**src/rtl/asic_function_sequencer.sv**
```systemverilog
// asic_function_sequencer: round-robin sharing of one ASIC nonlinear-function port between two requesters.
module asic_function_sequencer #(
  parameter int DATA_WIDTH    = 32,
  parameter int SETTLE_CYCLES = 8,
  parameter int COUNT_WIDTH   = 16
) (
  input  logic                   S_AXI_ACLK,
  input  logic                   rst,
  input  logic                   enable,
  input  logic                   req0_valid,
  input  logic [DATA_WIDTH-1:0]  req0_data,
  output logic                   req0_ready,
  input  logic                   req1_valid,
  input  logic [DATA_WIDTH-1:0]  req1_data,
  output logic                   req1_ready,
  output logic                   rsp_valid,
  input  logic                   rsp_ready,
  output logic [DATA_WIDTH-1:0]  rsp_data,
  output logic                   rsp_id,
  output logic [DATA_WIDTH-1:0]  asic_data_out,
  output logic                   asic_start,
  input  logic [DATA_WIDTH-1:0]  asic_data_in,
  output logic                   busy,
  output logic [COUNT_WIDTH-1:0] done_count
);
  typedef enum logic [2:0] {IDLE, DRIVE, SETTLE, CAPTURE, RESPOND} state_t;
  localparam logic [7:0] SETTLE_LOAD = 8'(SETTLE_CYCLES - 1);
  state_t state, state_nxt;
  logic last_grant, grant_id, grant, pick1;
  logic [7:0] cnt;
  always_comb begin
    pick1 = req1_valid && (!req0_valid || !last_grant);
    grant = (state == IDLE) && enable && (req0_valid || req1_valid);
    state_nxt = state == IDLE    ? (grant ? DRIVE : IDLE) :
                state == DRIVE   ? SETTLE :
                state == SETTLE  ? (cnt == 8'd0 ? CAPTURE : SETTLE) :
                state == CAPTURE ? RESPOND :
                state == RESPOND ? (rsp_ready ? IDLE : RESPOND) : IDLE;
  end
  assign req0_ready = grant && !pick1;
  assign req1_ready = grant && pick1;
  assign asic_start = state == DRIVE;
  assign busy       = state != IDLE;
  assign rsp_valid  = state == RESPOND;
  always_ff @(posedge S_AXI_ACLK)
    if (rst) state <= IDLE;
    else     state <= state_nxt;
  // operand is sampled only on the grant edge and left in place after completion
  always_ff @(posedge S_AXI_ACLK) begin
    if (rst) begin
      asic_data_out <= '0;
      rsp_data      <= '0;
      rsp_id        <= 1'b0;
      done_count    <= '0;
      last_grant    <= 1'b1;
      grant_id      <= 1'b0;
      cnt           <= 8'd0;
    end else begin
      if (grant) begin
        asic_data_out <= pick1 ? req1_data : req0_data;
        grant_id      <= pick1;
      end
      if (state == DRIVE) cnt <= SETTLE_LOAD;
      else if (state == SETTLE && cnt != 8'd0) cnt <= cnt - 8'd1;
      if (state == CAPTURE) begin
        rsp_data <= asic_data_in;
        rsp_id   <= grant_id;
      end
      if (rsp_valid && rsp_ready) begin
        last_grant <= grant_id;
        done_count <= done_count + 1'b1;
      end
    end
  end
endmodule

```
**config.mk**
```make
export PLATFORM = ihp-sg13g2
export DESIGN_NAME = asic_function_sequencer
export DESIGN_NICKNAME = d
export VERILOG_FILES = /design/src/rtl/asic_function_sequencer.sv
export SDC_FILE = /design/constraint.sdc
export NUM_CORES = 1
export LEC_CHECK = 0
export BUFFER_PORTS_ARGS = -buffer_cell sg13g2_buf_2
export CORE_MARGIN = 20
export CORE_UTILIZATION = 56
export CTS_CLUSTER_SIZE = 5
export DETAILED_ROUTE_END_ITERATION = 16
export PLACE_DENSITY = 0.93
export RECOVER_POWER = 100
export SETUP_SLACK_MARGIN = 0.15
export SLEW_MARGIN = 10
export SYNTH_ARGS = -nofsm -noshare
export SYNTH_HDL_FRONTEND = slang
export SYNTH_SLANG_ARGS = --single-unit
```
**constraint.sdc**
```tcl
create_clock -name S_AXI_ACLK -period 1.9 [get_ports S_AXI_ACLK]
set_input_delay 0.285 -clock S_AXI_ACLK [delete_from_list [all_inputs] [get_ports S_AXI_ACLK]]
set_output_delay 0.285 -clock S_AXI_ACLK [all_outputs]
set_load 0.01 [all_outputs]
```
==> results.toml, run 1 <==
[detailed_routing]
wl_per_cell_um = 25.22
firstDrtPassIters = 5
drcViolationCount = 0
drt_iter0_drc = 254
ant_nets = 0
via_count = 4646
wl_um = 21490
viasPerCell = 5.453

[synth]
syn_area_um2 = 9217
synth_comb_area_leader = "simple AND/OR/NAND/NOR gates"
synth_compound_area_frac = 0.1350
synth_most_common_cell = "dfrbpq_1"
synthMuxAreaShare = 0.08465
ys_types = 29
synthTopCellsByCount = "dfrbpq_1 (94), a21oi_1 (81), nand2_1 (75)"
yosysSeqAreaShare = 0.4996
yosys-top-cells-area = "dfrbpq_1 (50%), mux2_1 (8.5%), a21oi_1 (8.0%)"
synthSimpleGateAreaFrac = 0.2067
synth_flop_cell = "dfrbpq_1"
synth_top_area_share = 0.4996
yosys.area.top_type = "dfrbpq_1"
syn_avg_cell_area_um2 = 16.82
ys_ff_latch = 94
synth_cells = 548
yosysWarnings = 1
yosys.area_share.xor_xnor = 0.006299

[clock_network]
cts_buffer_depth = 2
cts.clk_slew.worst_paths_ns = 0.04
cts_setup_buffers = 0
clock-sinks = 94
clock_latency_ns = 0.33
cts_buffers = 17
cts_tree = "done"
cts_htree_levels = 4
hold_buffers = 0
cts-root-buf = "buf_4"
ctsResizeCount = 0

[global_route]
grt_max_degree = 17
overflow = 0
grt_first_pass_wirelength_um = 33110
use_metal4 = 0.005642
use_metal3 = 0.1468
antenna_found_initial = 0
metal2_usage = 0.2762
grt.busiest_layer = "Metal2"
grt_pass1_vias = 4780
grt_use_total = 0.1030

[worst_setup_path]
worstPathRequired_ns = 1.62
crit_type = "flip-flop to output port"
cp-end-kind = "output port"
cp_max_fo = 8
start_kind = "flip-flop"
critPathArrivalTime_ns = 1.31

[min_path]
hold_class = "input pin to flip-flop"

[power_and_ir_drop]
pwr_density_cell_nw_per_um2 = 388.1
seq_power_share = 0.632
power.switching_mw = 0.8054
pwr-share-clk = 0.247
p_int_mw = 3.724
p_total_mw = 4.530
sw_frac_of_total = 0.1778
power_leakage_nw = 322.9
p_comb_frac = 0.121
peakVddDrop_uv = 7082

[die]
num_rows = 33
initial_core_util = 0.5787
core-area_um2 = 15930
num_io_pins = 188
die_w_um = 168.3
tap_cells = 0
fp.dieH_um = 168.3
dieArea_um2 = 28320

[finish]
multi_input_area_um2 = 3963
area_growth_pct = 26.61
fin_area_um2 = 11670
nets = 954
fill_cells = 772
regArea_um2 = 4605
layout-drive-gt1-share = 0.1420
post-route-util = 0.7327
antennaDiodeCount = 0

[place]
post_dp_cell_area_um2 = 11440
gp_congestion = 0.6131
dp_hpwl_um = 18030
preCtsSetupSlack_ns = 0.4118
numPortBuffers = 187

[run]
drv_cap = 0

[timing]
max_freq_ghz = 0.6267
setup_viol = 0
relSlewSlack = 0.8508
finalCritPeriodShare = 0.8398
drv_slew = 0
final.setup.tns_ns = 0
period_minus_slack_ns = 1.596
fin_ws_ns = 0.3043
finalHoldViolCount = 0
drv_fanout = 1
rsz0062_at_grt = "no"
tightest_slew_ns = 0.3740
fin_skew_ns = 0.004104

[outcome]
status = "finished, violations left"
failed_checks = "fanout limit"
registers in the layout, summed over array words and instances (netlist names):
signal and cells:
asic_data_out 32, cnt 8, done_count 16, grant_id 1, last_grant 1, rsp_data 32
rsp_id 1, state 3
cells in the final DEF (no fill, tap or decap), drive strengths merged, types with 6 or more instances in the layout:
cell type,n
nand4,6
or2,9
inv,14
nor2,20
mux2,43
nor3,12
nand2b,36
nand3,6
nor2b,41
o21ai,10
nand2,75
dfrbpq,94
a21o,33
buf,260
a21oi,81
tiehi,94
area by class of cell:
cell class,instances,area share
Clock buffer,17,0.03358
Clock inverter,2,0.0009328
Inverter,12,0.005597
Multi-Input combinational cell,390,0.3396
Sequential cell,94,0.3946
Tie cell,94,0.05846
Timing Repair Buffer,243,0.1673
routing by layer:
metal   wire length (um)  vias up
Metal5                 0        -
Metal4               930        0
Metal3              8816      128
Metal2             11740     2092
Metal1                 -     2426
stage by stage:
stage | std cells | hold WS, ns
detailed placement | 832 | 0.2904
global route | 852 | 0.09346
finish | 852 | 0.1203
floorplan | 641 | 0.2754
global placement | 832 | 0.2839
CTS | 851 | 0.1023
power by group through the flow:
| stage | combinational (mW) | sequential (mW) | clock [mW] |
|---|---|---|---|
| 2_1_floorplan | 0.370 | 2.89 | 0 |
| 3_3_place_gp | 0.541 | 2.88 | 0 |
| 3_5_place_dp | 0.563 | 2.89 | 0 |
| 4_1_cts | 0.567 | 2.86 | 1.14 |
| 5_1_grt | 0.601 | 2.87 | 1.21 |
| 6_report | 0.550 | 2.86 | 1.12 |
kinds of logic after synthesis:
group | after synthesis
buffers and inverters | 63
other | 1
muxes | 43
xor gates and xnor gates | 4
AOI/OAI and AO/OA | 124
DFF | 94
and+or+nand+nor | 219
worst paths after layout:
path	from	to	slack, ns	cells after the start
setup / recovery	state[1]	req0_ready	0.30	5
hold / removal	asic_data_in[6]	rsp_data[6]	0.12	3
setup reg to reg	state[1]	asic_data_out[5]	0.30	6
hold reg to reg	rsp_data[22]	rsp_data[22]	0.30	2
worst max-delay path, cell delays in order (launching register included):
cell and delay, ns:
dfrbpq_1 0.24, nor3_1 0.25, nand3_1 0.15, buf_2 0.16, a21oi_1 0.08, buf_2 0.10
No activity file was read; power rests on OpenSTA's default activity.
==> run 2, diff against run 1 <==
--- a/config.mk
+++ b/config.mk
@@ -7,10 +7,10 @@
 export LEC_CHECK = 0
 export BUFFER_PORTS_ARGS = -buffer_cell sg13g2_buf_2
 export CORE_MARGIN = 20
-export CORE_UTILIZATION = 56
+export CORE_UTILIZATION = 52
 export CTS_CLUSTER_SIZE = 5
 export DETAILED_ROUTE_END_ITERATION = 16
-export PLACE_DENSITY = 0.93
+export PLACE_DENSITY = 0.87
 export RECOVER_POWER = 100
 export SETUP_SLACK_MARGIN = 0.15
 export SLEW_MARGIN = 10
==> constraint.sdc (replaced) <==
create_clock -name S_AXI_ACLK -period 1.6 [get_ports S_AXI_ACLK]
set_input_delay 0.24 -clock S_AXI_ACLK [delete_from_list [all_inputs] [get_ports S_AXI_ACLK]]
set_output_delay 0.24 -clock S_AXI_ACLK [all_outputs]
set_load 0.01 [all_outputs]
==> results.toml, run 2 (same netlist as run 1, synthesis figures left out) <==
[outcome]
status = "finished, violations left"
failed_checks = "fanout limit"

[place]
gp_congestion = 0.6100
dp_hpwl_um = 17710
numPortBuffers = 187
dpl.cell_count = 838

[worst_setup_path]
cp-end-kind = "output port"
cp_max_fo = 6
worstPathRequired_ns = 1.36
crit_family = "buffers and inverters"
path_buf_inv = 4
crit_cells = 6
reg2reg_depth = 9
crit_chain = "nor3_2 -> buf_1 -> buf_8 -> nand4_1 -> inv_1 -> buf_2"
critPathArrivalTime_ns = 1.21
slowest_stage = "dfrbpq_1"
max_stage_delay_ns = 0.22
start_kind = "flip-flop"
crit_type = "flip-flop to output port"

[power_and_ir_drop]
pwr-share-clk = 0.243
seq_power_share = 0.627
p_int_mw = 4.458
p_comb_frac = 0.129
peakVddDrop_uv = 8331
pwr_density_cell_nw_per_um2 = 455.9
sw_frac_of_total = 0.1771
power_leakage_nw = 382.8
power.switching_mw = 0.9591
p_total_mw = 5.417

[clock_network]
clock-sinks = 94
cts-root-buf = "buf_4"
cts.clk_slew.worst_paths_ns = 0.04
cts_buffers = 17
cts_tree = "done"
clock_latency_ns = 0.33
cts_buffer_depth = 2
cts_htree_levels = 4

[global_route]
metal2_usage = 0.2510
antenna_found_initial = 0
grt_max_degree = 17
grt_first_pass_wirelength_um = 32760
grt.busiest_layer = "Metal2"
grt_pass1_vias = 4748
grt_use_total = 0.09473
use_metal3 = 0.1393
use_metal4 = 0.002246
overflow = 0

[finish]
stdcell_count = 869
antennaDiodeCount = 0
layout-drive-gt1-share = 0.1507
regArea_um2 = 4607
area_growth_pct = 28.92
multi_input_area_um2 = 3983
nets = 971
top_regs = "asic_data_out (32), rsp_data (32), done_count (16)"
fill_cells = 871
final_cell_mix = "buf_1 (151), buf_2 (105), tiehi (94)"
final_common_cell = "buf_1"

[detailed_routing]
wl_per_cell_um = 24.65
viasPerCell = 5.334
drt_iter0_drc = 228
ant_nets = 0
firstDrtPassIters = 6
drcViolationCount = 0
via_count = 4635
wl_um = 21420

[die]
dieArea_um2 = 29980
die_w_um = 173.1
fp.dieH_um = 173.1
num_rows = 34
tap_cells = 0
core-area_um2 = 17090
initial_core_util = 0.5394
num_io_pins = 188

[timing]
finalHoldViolCount = 0
max_freq_ghz = 0.6893
rsz0062_at_grt = "yes"
finalCritPeriodShare = 0.9068
period_minus_slack_ns = 1.451
drv_fanout = 1
relSlewSlack = 0.8502
fin_skew_ns = 0.003118
tightest_slew_ns = 0.3756
setup_viol = 0
final.setup.tns_ns = 0
drv_slew = 0

[run]
drv_cap = 0

[min_path]
min_path_cells = 3
hold_class = "input pin to flip-flop"
## run 2: cell count changes in the layout (fill, tap and decap cells not counted)
| cell | before | now |
|---|---|---|
| buf_8 | 16 | 20 |
| nand2_2 | 0 | 1 |
| a21oi_1 | 81 | 80 |
| buf_2 | 104 | 105 |
| nor3_1 | 12 | 11 |
| nand2_1 | 75 | 74 |
| nor2_1 | 20 | 19 |
| dfrbpq_1 | 94 | 93 |
| a21oi_2 | 0 | 1 |
| buf_1 | 139 | 151 |
| nor3_2 | 0 | 1 |
| dfrbpq_2 | 0 | 1 |
| nor2_2 | 0 | 1 |
## run 2: through the flow
step           hold slack, ns  setup slack [ns]    util  cell area (um^2)
6_report              0.07924            0.1492  0.6954             11880
5_1_grt               0.05756           0.04612  0.6954             11880
4_1_cts               0.06562           0.07814  0.6975             11920
3_5_place_dp           0.2878            0.1946  0.6720             11480
3_3_place_gp           0.2838            0.2496  0.6720             11480
2_1_floorplan          0.2754            0.4680       -              9892
## run 2: repair_timing
item                                    in CTS  in global routing
hold buffers                                 0                  0
endpoints found under the setup margin       2                 35
setup buffers                                3                  9
pin swaps                                    3                  3
gates resized for setup                      3                 15
## run 2: worst paths after layout
kind | startpoint | to | slack (ns)
worst max-delay path | state[0] | req1_ready | 0.15
worst min-delay path | asic_data_in[10] | rsp_data[10] | 0.08
worst max register to register | state[0] | asic_data_out[16] | 0.15
worst min register to register | rsp_data[10] | rsp_data[10] | 0.30
## run 2: area by class of cell
class	count	share of cell area
clock buffer	17	0.03298
clock inverter	2	0.0009162
inverter	12	0.005497
multi-input combinational	390	0.3352
sequential	94	0.3877
tie	94	0.05741
timing repair buffer	260	0.1803
## run 2: metal layers
metal	up-vias	wire, um
Metal1	2460	-
Metal2	2052	11950
Metal3	123	8764
Metal4	0	704
Metal5	-	0
## run 2: power groups by stage
stage / combinational, mW / clock, mW / sequential [mW]
2_1_floorplan: 0.439 / 0 / 3.43
5_1_grt: 0.765 / 1.43 / 3.41
3_3_place_gp: 0.650 / 0 / 3.43
3_5_place_dp: 0.670 / 0 / 3.43
4_1_cts: 0.687 / 1.36 / 3.40
6_report: 0.701 / 1.32 / 3.40
## run 2: worst register-to-register path, stage by stage, from the launching register on
cell	delay, ns
dfrbpq_1	0.22
nor3_2	0.16
buf_1	0.12
buf_8	0.08
nand4_1	0.14
buf_1	0.13
nor2_2	0.07
buf_8	0.09
buf_1	0.16
a21o_1	0.15
==> run 3, diff against run 2 <==
--- a/config.mk
+++ b/config.mk
@@ -5,12 +5,14 @@
 export SDC_FILE = /design/constraint.sdc
 export NUM_CORES = 1
 export LEC_CHECK = 0
+export ABC_AREA = 1
 export BUFFER_PORTS_ARGS = -buffer_cell sg13g2_buf_2
 export CORE_MARGIN = 20
-export CORE_UTILIZATION = 52
+export CORE_UTILIZATION = 49
+export CTS_CLUSTER_DIAMETER = 40
 export CTS_CLUSTER_SIZE = 5
 export DETAILED_ROUTE_END_ITERATION = 16
-export PLACE_DENSITY = 0.87
+export PLACE_DENSITY = 0.86
 export RECOVER_POWER = 100
 export SETUP_SLACK_MARGIN = 0.15
 export SLEW_MARGIN = 10
==> results.toml, run 3 <==
[clock_network]
clock_latency_ns = 0.33
cts_buffers = 17
cts_tree = "done"
clock-sinks = 94
hold_buffers = 0
cts_buffer_depth = 2
cts.clk_slew.worst_paths_ns = 0.04
cts_htree_levels = 4
cts-root-buf = "buf_4"

[detailed_routing]
drcViolationCount = 0
viasPerCell = 5.193
ant_nets = 0
wl_per_cell_um = 23.89
drt_iter0_drc = 208
wl_um = 19090
firstDrtPassIters = 4
via_count = 4149

[die]
tap_cells = 0
initial_core_util = 0.5053
die_w_um = 164.5
core-area_um2 = 15040
num_rows = 32
num_io_pins = 188
fp.dieH_um = 164.5
dieArea_um2 = 27070

[finish]
final_common_cell = "buf_1"
stdcell_count = 799
fin_area_um2 = 10800
regArea_um2 = 4607
antennaDiodeCount = 0
nets = 901
layout-drive-gt1-share = 0.2140
top_regs = "asic_data_out (32), rsp_data (32), done_count (16)"
final_cell_mix = "buf_1 (132), buf_2 (123), tiehi (94)"
fill_cells = 732
area_growth_pct = 42.07
multi_input_area_um2 = 2531

[global_route]
grt_first_pass_wirelength_um = 27760
overflow = 0
grt_use_total = 0.09189
antenna_found_initial = 0
grt_pass1_vias = 4206
grt_max_degree = 17

[timing]
relSlewSlack = 0.8706
setup_viol = 0
drv_fanout = 1
period_minus_slack_ns = 1.525
finalCritPeriodShare = 0.9532
drv_slew = 0
max_freq_ghz = 0.6557
rsz0062_at_grt = "yes"
final.setup.tns_ns = 0
fin_ws_ns = 0.07493
tightest_slew_ns = 0.3244
finalHoldViolCount = 0
fin_skew_ns = 0.006303

[synth]
ys_ff_latch = 94
yosys-top-cells-area = "dfrbpq_1 (61%), a21oi_1 (6.9%), o21ai_1 (4.4%)"
yosysSeqAreaShare = 0.6061
synth_top_area_share = 0.6061
synth_flop_cell = "dfrbpq_1"
synthTopCellsByCount = "dfrbpq_1 (94), a21oi_1 (58), inv_1 (57)"
synth_cells = 450
syn_avg_cell_area_um2 = 16.89
yosys.area.top_type = "dfrbpq_1"
syn_area_um2 = 7599
ys_types = 22
synth_most_common_cell = "dfrbpq_1"
yosysWarnings = 1

[place]
gp_congestion = 0.6306
dpl.cell_count = 752
preCtsSetupSlack_ns = 0.05875
post_dp_cell_area_um2 = 10140
numPortBuffers = 187
dp_hpwl_um = 15420

[worst_setup_path]
cp-end-kind = "flip-flop"
critPathArrivalTime_ns = 1.74
start_kind = "flip-flop"
crit_chain = "nor2_2 -> nand2_2 -> nor2_2 -> nand3_1 -> buf_1 -> nor3_2 -> nand4_1 -> buf_2 -> nor3_2 -> nand3_1 -> nand2b_2 -> nor2b_2"
crit_type = "flip-flop to flip-flop"
slowest_stage = "dfrbpq_2"
cp_max_fo = 4
max_stage_delay_ns = 0.20
worstPathRequired_ns = 1.81

[power_and_ir_drop]
p_int_mw = 4.186
pwr_density_cell_nw_per_um2 = 458.4
p_total_mw = 4.949
power.switching_mw = 0.7630
power_leakage_nw = 323.2
p_comb_frac = 0.074
seq_power_share = 0.662
pwr-share-clk = 0.263
sw_frac_of_total = 0.1542
peakVddDrop_uv = 14360

[outcome]
failed_checks = "fanout limit"
status = "finished, violations left"

[min_path]
hold_class = "input pin to flip-flop"

[run]
drv_cap = 0
==> run 3: timing repair <==
item	4_1_cts	5_1_grt
pin swaps	4	12
gates resized for setup	6	34
endpoints found under the hold margin	0	0
setup endpoints to repair	10	35
setup buffers	14	14
==> run 3: kinds of logic after synthesis <==
kind of cell / Yosys count / share of synthesized area
AOI/OAI and AO/OA: 127 / 0.1683
buffers and inverters: 84 / 0.06662
DFF: 94 / 0.6061
other: 1 / 0.0009552
and+or+nand+nor: 144 / 0.1581
==> run 3: worst max-delay path: cells and delay by family (launching register included) <==
kind                   cells  cell delay, ns
DFF                        1            0.20
buffers and inverters      2            0.21
and+or+nand+nor           10            1.00
==> run 3: per-layer routing <==
metal / track usage / wire length, um / vias to the layer above
Metal1: - / - / 2178
Metal2: 0.2134 / 9218 / 1861
Metal3: 0.1582 / 9191 / 108
Metal4: 0.001869 / 622 / 2
Metal5: 0 / 55 / -
==> run 3: area by class of cell <==
cell class | instances | area share
Sequential cell | 94 | 0.4267
Multi-Input combinational cell | 271 | 0.2345
Timing Repair Buffer | 264 | 0.2092
Tie cell | 94 | 0.06319
Clock buffer | 17 | 0.03630
Inverter | 57 | 0.02908
Clock inverter | 2 | 0.001008
==> run 3: path summary, 6_finish.rpt <==
kind | from | depth (start not counted) | end | slack, ns
max | state[0] | 12 | done_count[15] | 0.07
min | req1_data[28] | 3 | asic_data_out[28] | 0.09
max reg2reg | state[0] | 12 | done_count[15] | 0.07
min reg2reg | rsp_data[5] | 2 | rsp_data[5] | 0.28
==> run 3: power groups by stage <==
stage          sequential, mW  clock (mW)  combinational [mW]
3_3_place_gp             3.31           0               0.321
3_5_place_dp             3.31           0               0.332
2_1_floorplan            3.31           0               0.147
4_1_cts                  3.28        1.33               0.340
6_report                 3.28        1.30               0.368
5_1_grt                  3.28        1.42               0.404
==> run 3: stage by stage <==
stage	utilization	hold WS (ns)
after global placement	0.6739	0.2741
after global routing	0.7179	0.06248
final	0.7179	0.08723
after floorplan	-	0.2700
after detailed placement	0.6743	0.2782
after CTS	0.7096	0.07579
